### config.mk
export PLATFORM = ihp-sg13g2
export DESIGN_NAME = branch_hazard_ctrl
export DESIGN_NICKNAME = d
export VERILOG_FILES = /design/src/rtl/branch_hazard_ctrl_pkg.sv /design/src/rtl/branch_hazard_ctrl_match.sv /design/src/rtl/branch_hazard_ctrl.sv
export SDC_FILE = /design/constraint.sdc
export NUM_CORES = 1
export LEC_CHECK = 0
export BUFFER_PORTS_ARGS = -buffer_cell sg13g2_buf_4
export CAP_MARGIN = 10
export CORE_AREA = 20 20 83 86
export DETAILED_ROUTE_END_ITERATION = 8
export DIE_AREA = 0 0 103 106
export GPL_TIMING_DRIVEN = 0
export SETUP_SLACK_MARGIN = 0.2
export SYNTH_ARGS = -nofsm -noshare
export SYNTH_HDL_FRONTEND = slang
export SYNTH_SLANG_ARGS = --single-unit
export TNS_END_PERCENT = 30
### constraint.sdc
create_clock -name clk -period 2 [get_ports clk]
set_input_delay 0.3 -clock clk [delete_from_list [all_inputs] [get_ports clk]]
set_output_delay 0.3 -clock clk [all_outputs]
set_load 0.02 [all_outputs]
### src/rtl/branch_hazard_ctrl_pkg.sv
// Shared definitions for the ID-stage branch hazard controller:
// register index width, FSM state encoding and load-to-branch stall length.
package branch_hazard_ctrl_pkg;

  localparam int unsigned REG_ADDR_W = 5;

  // A load in EX feeding a branch in ID must wait until the load reaches
  // MEM/WB, which takes this many stall cycles.
  localparam int unsigned LOAD_BRANCH_STALL = 2;

  typedef enum logic {
    RUN   = 1'b0,
    STALL = 1'b1
  } state_e;

endpackage

### src/rtl/branch_hazard_ctrl_match.sv
// Producer match for one ID source register against the EX and MEM stages.
// Pure combinational; x0 never matches.
module hazard_match #(
  parameter int unsigned REG_ADDR_W = branch_hazard_ctrl_pkg::REG_ADDR_W
) (
  input  logic [REG_ADDR_W-1:0] rs_i,
  input  logic [REG_ADDR_W-1:0] idex_rd_i,
  input  logic                  idex_reg_write_i,
  input  logic [REG_ADDR_W-1:0] exmem_rd_i,
  input  logic                  exmem_reg_write_i,
  output logic                  match_ex_o,
  output logic                  match_mem_o
);

  assign match_ex_o  = idex_reg_write_i  && (idex_rd_i  != '0) && (idex_rd_i  == rs_i);
  assign match_mem_o = exmem_reg_write_i && (exmem_rd_i != '0) && (exmem_rd_i == rs_i);

endmodule

### src/rtl/branch_hazard_ctrl.sv
// Stall/flush controller for branches resolved in ID.
// Stalls while a branch operand is not yet forwardable, flushes IF/ID on a
// taken branch, and runs a load-use stall to completion via a RUN/STALL FSM.
// Optional saturating performance counters: define BRANCH_HAZARD_PERF_EN.
module branch_hazard_ctrl #(
  parameter int unsigned REG_ADDR_W = branch_hazard_ctrl_pkg::REG_ADDR_W,
  parameter int unsigned CNT_W      = 32
) (
  input  logic                  clk,
  input  logic                  rst_n,
  input  logic                  branch,
  input  logic                  branch_taken,
  input  logic [REG_ADDR_W-1:0] IFID_rs1,
  input  logic [REG_ADDR_W-1:0] IFID_rs2,
  input  logic [REG_ADDR_W-1:0] IDEX_rd,
  input  logic                  IDEX_reg_write,
  input  logic                  IDEX_mem_read,
  input  logic [REG_ADDR_W-1:0] EXMEM_rd,
  input  logic                  EXMEM_reg_write,
  input  logic                  EXMEM_mem_read,
  input  logic                  pipe_kill,
  output logic                  pc_write,
  output logic                  ifid_write,
  output logic                  idex_bubble,
  output logic                  ifid_flush,
  output logic                  stalling
`ifdef BRANCH_HAZARD_PERF_EN
  ,
  output logic [CNT_W-1:0]      perf_stall_cycles,
  output logic [CNT_W-1:0]      perf_branch_flushes
`endif
);

  import branch_hazard_ctrl_pkg::*;

  state_e state_q, state_d;
  logic   stall;
  logic   rs1_ex, rs1_mem, rs2_ex, rs2_mem;
  logic   any_ex, any_mem;
  logic   hz_ld_ex, hz_alu_ex, hz_ld_mem;

  hazard_match #(.REG_ADDR_W(REG_ADDR_W)) u_match_rs1 (
    .rs_i              (IFID_rs1),
    .idex_rd_i         (IDEX_rd),
    .idex_reg_write_i  (IDEX_reg_write),
    .exmem_rd_i        (EXMEM_rd),
    .exmem_reg_write_i (EXMEM_reg_write),
    .match_ex_o        (rs1_ex),
    .match_mem_o       (rs1_mem)
  );

  hazard_match #(.REG_ADDR_W(REG_ADDR_W)) u_match_rs2 (
    .rs_i              (IFID_rs2),
    .idex_rd_i         (IDEX_rd),
    .idex_reg_write_i  (IDEX_reg_write),
    .exmem_rd_i        (EXMEM_rd),
    .exmem_reg_write_i (EXMEM_reg_write),
    .match_ex_o        (rs2_ex),
    .match_mem_o       (rs2_mem)
  );

  // rs1==rs2 collapses naturally: both matches OR into one hazard.
  assign any_ex    = rs1_ex  | rs2_ex;
  assign any_mem   = rs1_mem | rs2_mem;
  assign hz_ld_ex  = branch & any_ex  &  IDEX_mem_read;
  assign hz_alu_ex = branch & any_ex  & ~IDEX_mem_read;
  assign hz_ld_mem = branch & any_mem &  EXMEM_mem_read;

  // FSM state register; STALL covers the second cycle of a load-in-EX stall.
  // NOTE: sequential state uses non-blocking (<=) so every flop samples pre-edge values.
  always_ff @(posedge clk or negedge rst_n) begin
    if (!rst_n) state_q <= RUN;
    else        state_q <= state_d;
  end

  // Next state and stall decision; pipe_kill overrides everything.
  // NOTE: defaults are assigned first so no path leaves a variable unassigned (no latch).
  always_comb begin
    state_d = state_q;
    stall   = 1'b0;
    unique case (state_q)
      RUN: begin
        stall   = hz_ld_ex | hz_alu_ex | hz_ld_mem;
        state_d = hz_ld_ex ? STALL : RUN;
      end
      STALL: begin
        // Committed to the second load-use cycle; inputs are not re-read.
        stall   = 1'b1;
        state_d = RUN;
      end
      default: begin
        stall   = 1'b0;
        state_d = RUN;
      end
    endcase
    if (pipe_kill) begin
      stall   = 1'b0;
      state_d = RUN;
    end
  end

  assign pc_write    = ~stall;
  assign ifid_write  = ~stall;
  assign idex_bubble = stall;
  assign ifid_flush  = pipe_kill | (branch & branch_taken & ~stall);
  assign stalling    = (state_q == STALL);

`ifdef BRANCH_HAZARD_PERF_EN
  logic [CNT_W-1:0] stall_cnt_q, stall_cnt_d;
  logic [CNT_W-1:0] flush_cnt_q, flush_cnt_d;

  // Saturating increments: hold at all-ones instead of wrapping.
  always_comb begin
    stall_cnt_d = stall_cnt_q;
    flush_cnt_d = flush_cnt_q;
    if (stall && !(&stall_cnt_q))
      stall_cnt_d = stall_cnt_q + CNT_W'(1);
    if (ifid_flush && !pipe_kill && !(&flush_cnt_q))
      flush_cnt_d = flush_cnt_q + CNT_W'(1);
  end

  // Counter registers.
  always_ff @(posedge clk or negedge rst_n) begin
    if (!rst_n) begin
      stall_cnt_q <= '0;
      flush_cnt_q <= '0;
    end else begin
      stall_cnt_q <= stall_cnt_d;
      flush_cnt_q <= flush_cnt_d;
    end
  end

  assign perf_stall_cycles   = stall_cnt_q;
  assign perf_branch_flushes = flush_cnt_q;
`else
  // Keeps CNT_W referenced when the counters are compiled out.
  logic [CNT_W-1:0] unused_perf_shape;
  assign unused_perf_shape = '0;
`endif

endmodule

==> impl_metrics.tcl, run 1 <==
set metrics [dict create \
    status "finished clean" \
    wire_per_inst_microns 27.5 \
    netlist_area_sq_um 564 \
    ant_nets 0 \
    yosys.cell_types.count 18 \
    drc 0 \
    end_kind "output pin" \
    die_w_microns 103 \
    ios 34 \
    drive_gt1_share_pct 42.3 \
    grt_antenna_before_repair 0 \
    vdd_drop_max_uv 511 \
    io_buffers 33 \
    dr.first_iter.drc_count 24 \
    dieHeight_microns 106 \
    skew_ps 0 \
    rr_worst_depth 2 \
    grt-ovfl-total 0 \
    taps 0 \
    fin_tns_setup_ps 0 \
    grt_pass1_vias 441 \
    num_vias 387 \
    vias_per_cell 4.96 \
    cp.required_ps 1700 \
    layout_common_cells "buf_4 (33), xor2_1 (12), xnor2_1 (8)" \
    worst_pin_slew_ps 173 \
    area_delta_synth_final_pct 84.9 \
    ys_ff_latch 1 \
    hold_class "flip-flop to flip-flop" \
    hold_depth 2 \
    synth_nets 74 \
    maxPowerGroup "combinational cells" \
    period_share_pct 78.7 \
    sequentialPowerShare_pct 28.0 \
    post-cts-setup-buffers 0 \
    cap_violations 0 \
    crit_fanout 3 \
    cts_resized 0 \
    dieArea_sq_um 10900 \
    fp-row-count 16 \
    avgSynthCellArea_sq_um 12.5 \
    path_cells "buf_4 -> xor2_1 -> nor3_1 -> nand3_1 -> a221oi_1 -> nor3_1 -> or2_1 -> buf_1 -> buf_4" \
    p_seq_uw 27.5 \
    p_sw_uw 25.9 \
    maxSlewViolCount 0 \
    final_common_cell "buf_4" \
    yosysSeqAreaShare_pct 8.68 \
    clk_latency_ps 0 \
    rsz0062_at_grt "false" \
    power_uw 98.4 \
    yosysTopAreaCell "xor2_1" \
    diodes 0 \
    grt_pass1_wl_microns 3190 \
    core_sq_um 3770 \
    path_clk_slew_ps 0 \
    ctsHoldBuffers 0 \
    max_freq_mhz 635 \
    globalplace.congestion 0.536 \
    largest_reg_flops 1 \
    crit_type "input pin to output pin" \
    combPwrFrac_pct 71.9 \
    grt_max_degree 5 \
    slew_headroom_pct 93.1 \
    initial_core_util_pct 15.0 \
    grt_usage_pct 2.70 \
    setup_violations 0 \
    p_int_uw 72.3 \
    power.share.switching_pct 26.3 \
    worstPathArrival_ps 1270 \
    leakagePower_nw 178 \
    critPathMaxStageDelay_ps 200 \
    period_minus_slack_ps 1570 \
    layout.nets 109 \
    hold_viol 0 \
    dp_hpwl_microns 2070 \
    yosysWarningCount 1 \
    first_pass_iters 3 \
    p_comb_uw 70.7 \
    cp_slowest_cell "a221oi_1" \
    netlist_instances 45 \
    drv_fanout 0 \
    power.density_nw_per_um2 94.3 \
    synthDominantCellAreaShare_pct 30.9 \
    critPathLaunchType "input pin" \
    wl_microns 2150 \
    netlist_top_cells_area "xor2_1 (31%), xnor2_1 (21%), dfrbpq_1 (8.7%), nor3_1 (8.0%), nand3_1 (6.4%)" \
]
## area by class of cell
type / count / area (sq um)
sequential: 1 / 49.0
fill: 271 / 2730
inverter: 1 / 5.44
timing repair buffer: 33 / 479
buffer: 1 / 7.26
multi-input combinational: 42 / 503
## Yosys cell counts, drive strengths merged
library cell   n
xnor2          8
nand2          1
xor2          12
inv            1
nor2           2
or2            1
nor4           2
and3           1
a21oi          1
buf            1
nand4          1
and2           1
a21o           1
nand3          4
a221oi         1
nand2b         1
nor3           5
dfrbpq         1
## critical path: cells and delay by family
| family | cells | cell delay, ps |
|---|---|---|
| xor+xnor | 1 | 100 |
| buf+inv | 3 | 210 |
| simple gates | 4 | 450 |
| compound gates | 1 | 200 |
## power groups by stage
stage	Combinational, mW	Sequential [mW]	Clock, mW
2_1_floorplan	0.0253	0.0276	0
3_3_place_gp	0.0691	0.0275	0
3_5_place_dp	0.0710	0.0275	0
4_1_cts	0.0711	0.0275	0
5_1_grt	0.0760	0.0275	0
## through the flow
step | instance area (sq um) | instances | setup slack, ps | hold WS (ps) | util [%]
4_1_cts | 1040 | 78 | 405 | 343 | 27.6
2_1_floorplan | 564 | 45 | 582 | 384 | -
3_5_place_dp | 1040 | 78 | 411 | 342 | 27.6
5_1_grt | 1040 | 78 | 318 | 373 | 27.6
3_3_place_gp | 1040 | 78 | 416 | 336 | 27.6
6_report | 1040 | 78 | 426 | 338 | 27.6
## cells by family (layout without fill, tap and decap cells)
| group | after synthesis | count (layout) | share of synthesized area [%] |
|---|---|---|---|
| buf+inv | 2 | 35 | 2.25 |
| xor+xnor | 20 | 20 | 51.4 |
| compound gates | 3 | 3 | 6.43 |
| simple gates | 19 | 19 | 31.2 |
| flops | 1 | 1 | 8.68 |
## final timing paths
check                            start  endpoint  slack (ps)
min in group asynchronous        rst_n  stalling         470
max reg2reg                   stalling  stalling        1520
min reg2reg                   stalling  stalling         340
max in group asynchronous        rst_n  stalling        1510
min                           stalling  stalling         340
max                        IFID_rs1[0]  pc_write         430
## routing by layer
metal	global-route usage [%]	up-vias	wire length, microns
Metal5	0	-	0
Metal4	0	0	9
Metal3	3.79	4	829
Metal2	7.59	162	1310
Metal1	-	221	-
Note: power is estimated with default switching activity, not from simulation.
==> inputs of run 2 (changes only) <==
- clock period: 2 -> 1.3 ns (I/O delays scaled with it)
==> run 2 against run 1 <==
Effect of this change:
- the run now ends with negative setup slack unresolved
- worst setup slack lost 480 ps
- die area is the same
- critical path depth grew 2
- wire length shrank 0.37%
- worst hold slack gained 22 ps
- utilization grew 4.8 points
- clock skew is the same
- sequential share of layout area shrank 0.69 points
- register-to-register slack lost 720 ps
- power grew 74%
- sequential power grew 54%
- critical path type is now input pin to flip-flop
- critical endpoint is now stalling
- largest cell class is now non-clock buffers
- highest routed layer is now Metal3
==> impl_metrics.tcl, run 2 (synthesis results as in run 1) <==
set metrics [dict create \
    p_int_uw 130 \
    dr.first_iter.drc_count 36 \
    status "finished, violations left" \
    layout_common_cells "buf_4 (27), xor2_1 (12), xnor2_1 (8)" \
    area_delta_synth_final_pct 117 \
    num_vias 393 \
    slew_headroom_pct 91.6 \
    detailed_place.area_sq_um 1050 \
    io_buffers 33 \
    leakagePower_nw 169 \
    top_usage_layer "Metal2" \
    setup_ws_ps -56.5 \
    maxSlewViolCount 0 \
    initial_core_util_pct 15.0 \
    dp_hpwl_microns 1960 \
    drc 0 \
    dieArea_sq_um 10900 \
    path_clk_slew_ps 0 \
    critPathLaunchType "input pin" \
    skew_ps 0 \
    holdWs_ps 360 \
    crit_fanout 3 \
    wl_microns 2140 \
    grt-ovfl-total 0 \
    grt_antenna_before_repair 0 \
    wire_per_inst_microns 25.8 \
    diodes 0 \
    power.density_nw_per_um2 140 \
    grt_usage_pct 2.64 \
    rr_worst_depth 2 \
    fillers 266 \
    p_seq_uw 42.3 \
    worst_pin_slew_ps 211 \
    layout.nets 114 \
    sequentialPowerShare_pct 24.8 \
    drv_fanout 0 \
    clk_latency_ps 0 \
    taps 0 \
    power.share.switching_pct 23.9 \
    failed_checks "negative setup slack" \
    final_area_sq_um 1220 \
    final_util_pct 32.4 \
    use_metal2_pct 7.45 \
    globalplace.congestion 0.537 \
    place_inst 78 \
    final_common_cell "buf_4" \
    hold_class "input pin to asynchronous set/reset pin" \
    period_share_pct 104 \
    core_sq_um 3770 \
    max_freq_mhz 737 \
    final_cells 83 \
    grt_pass1_wl_microns 3170 \
    maxPowerGroup "combinational cells" \
    ios 34 \
    end_kind "flip-flop" \
    crit_type "input pin to flip-flop" \
    combPwrFrac_pct 75.1 \
    setup_violations 2 \
    first_pass_iters 3 \
    drive_gt1_share_pct 44.6 \
    vias_per_cell 4.73 \
    die_w_microns 103 \
    r2r-start "stalling" \
    fp-row-count 16 \
    cp.required_ps 1180 \
    p_comb_uw 128 \
    period_minus_slack_ps 1360 \
    rr_endpoint "stalling" \
    p_sw_uw 40.8 \
    dieHeight_microns 106 \
    ant_nets 0 \
    hold_viol 0 \
    vdd_drop_max_uv 714 \
    worstPathArrival_ps 1240 \
    largest_reg_flops 1 \
    grt_max_degree 5 \
    grt_pass1_vias 473 \
    use_metal3_pct 3.69 \
    cap_violations 0 \
    rrSetupSlack_ps 800 \
    metal4_usage_pct 0 \
    rsz0062_at_grt "true" \
]
## run 2: area by class of cell
class                           count  area, sq um  share of cell area [%]
Timing Repair Buffer               38          635                    51.9
Multi-Input combinational cell     42          524                    42.9
Sequential cell                     1         49.0                    4.01
Buffer                              1         9.07                   0.742
Inverter                            1         5.44                   0.445
## run 2: critical path: stages
cell and delay, ps:
buf_16 60, xor2_1 100, nor3_2 100, nand3_1 80, a221oi_1 240, buf_1 120
buf_1 70, buf_1 60, buf_1 60, buf_1 60, and3_1 100
## run 2: how the worst max path moves through the flow
| stage | to | cells past startpoint | startpoint | slack [ps] |
|---|---|---|---|---|
| after floorplan | pc_write | 7 | IFID_rs2[3] | 90 |
| after global placement | pc_write | 9 | IFID_rs2[3] | -80 |
| after detailed placement | pc_write | 9 | IFID_rs2[3] | -80 |
| after CTS | stalling | 11 | IDEX_rd[2] | -40 |
| after global routing | stalling | 11 | IDEX_rd[0] | -110 |
| final | stalling | 11 | IDEX_rd[3] | -60 |
## run 2: metrics by stage
step | TNS (ps) | total power [mW] | setup slack (ps)
floorplan | 0 | 0.0814 | 94.8
global placement | -103 | 0.149 | -81.8
detailed placement | -82.8 | 0.150 | -75.0
CTS | -63.3 | 0.160 | -37.1
global route | -179 | 0.179 | -106
finish | -88.0 | 0.171 | -56.5
## run 2: timing repair
action | 4_1_cts | 5_1_grt
resized for setup | 6 | 6
setup buffers | 5 | 0
hold buffers | 0 | 0
endpoints found under the setup margin | 4 | 5
pin swaps | 7 | 6
## run 2: power groups by stage
stage                     logic [mW]  clock network [mW]  registers (mW)
after global routing           0.137                   0          0.0424
after CTS                      0.118                   0          0.0423
after detailed placement       0.108                   0          0.0423
after global placement         0.107                   0          0.0423
after floorplan               0.0390                   0          0.0424
## run 2: per-layer routing
layer	wire length, microns	up-vias
Metal3	772	0
Metal5	0	-
Metal4	0	0
Metal2	1370	162
Metal1	-	231
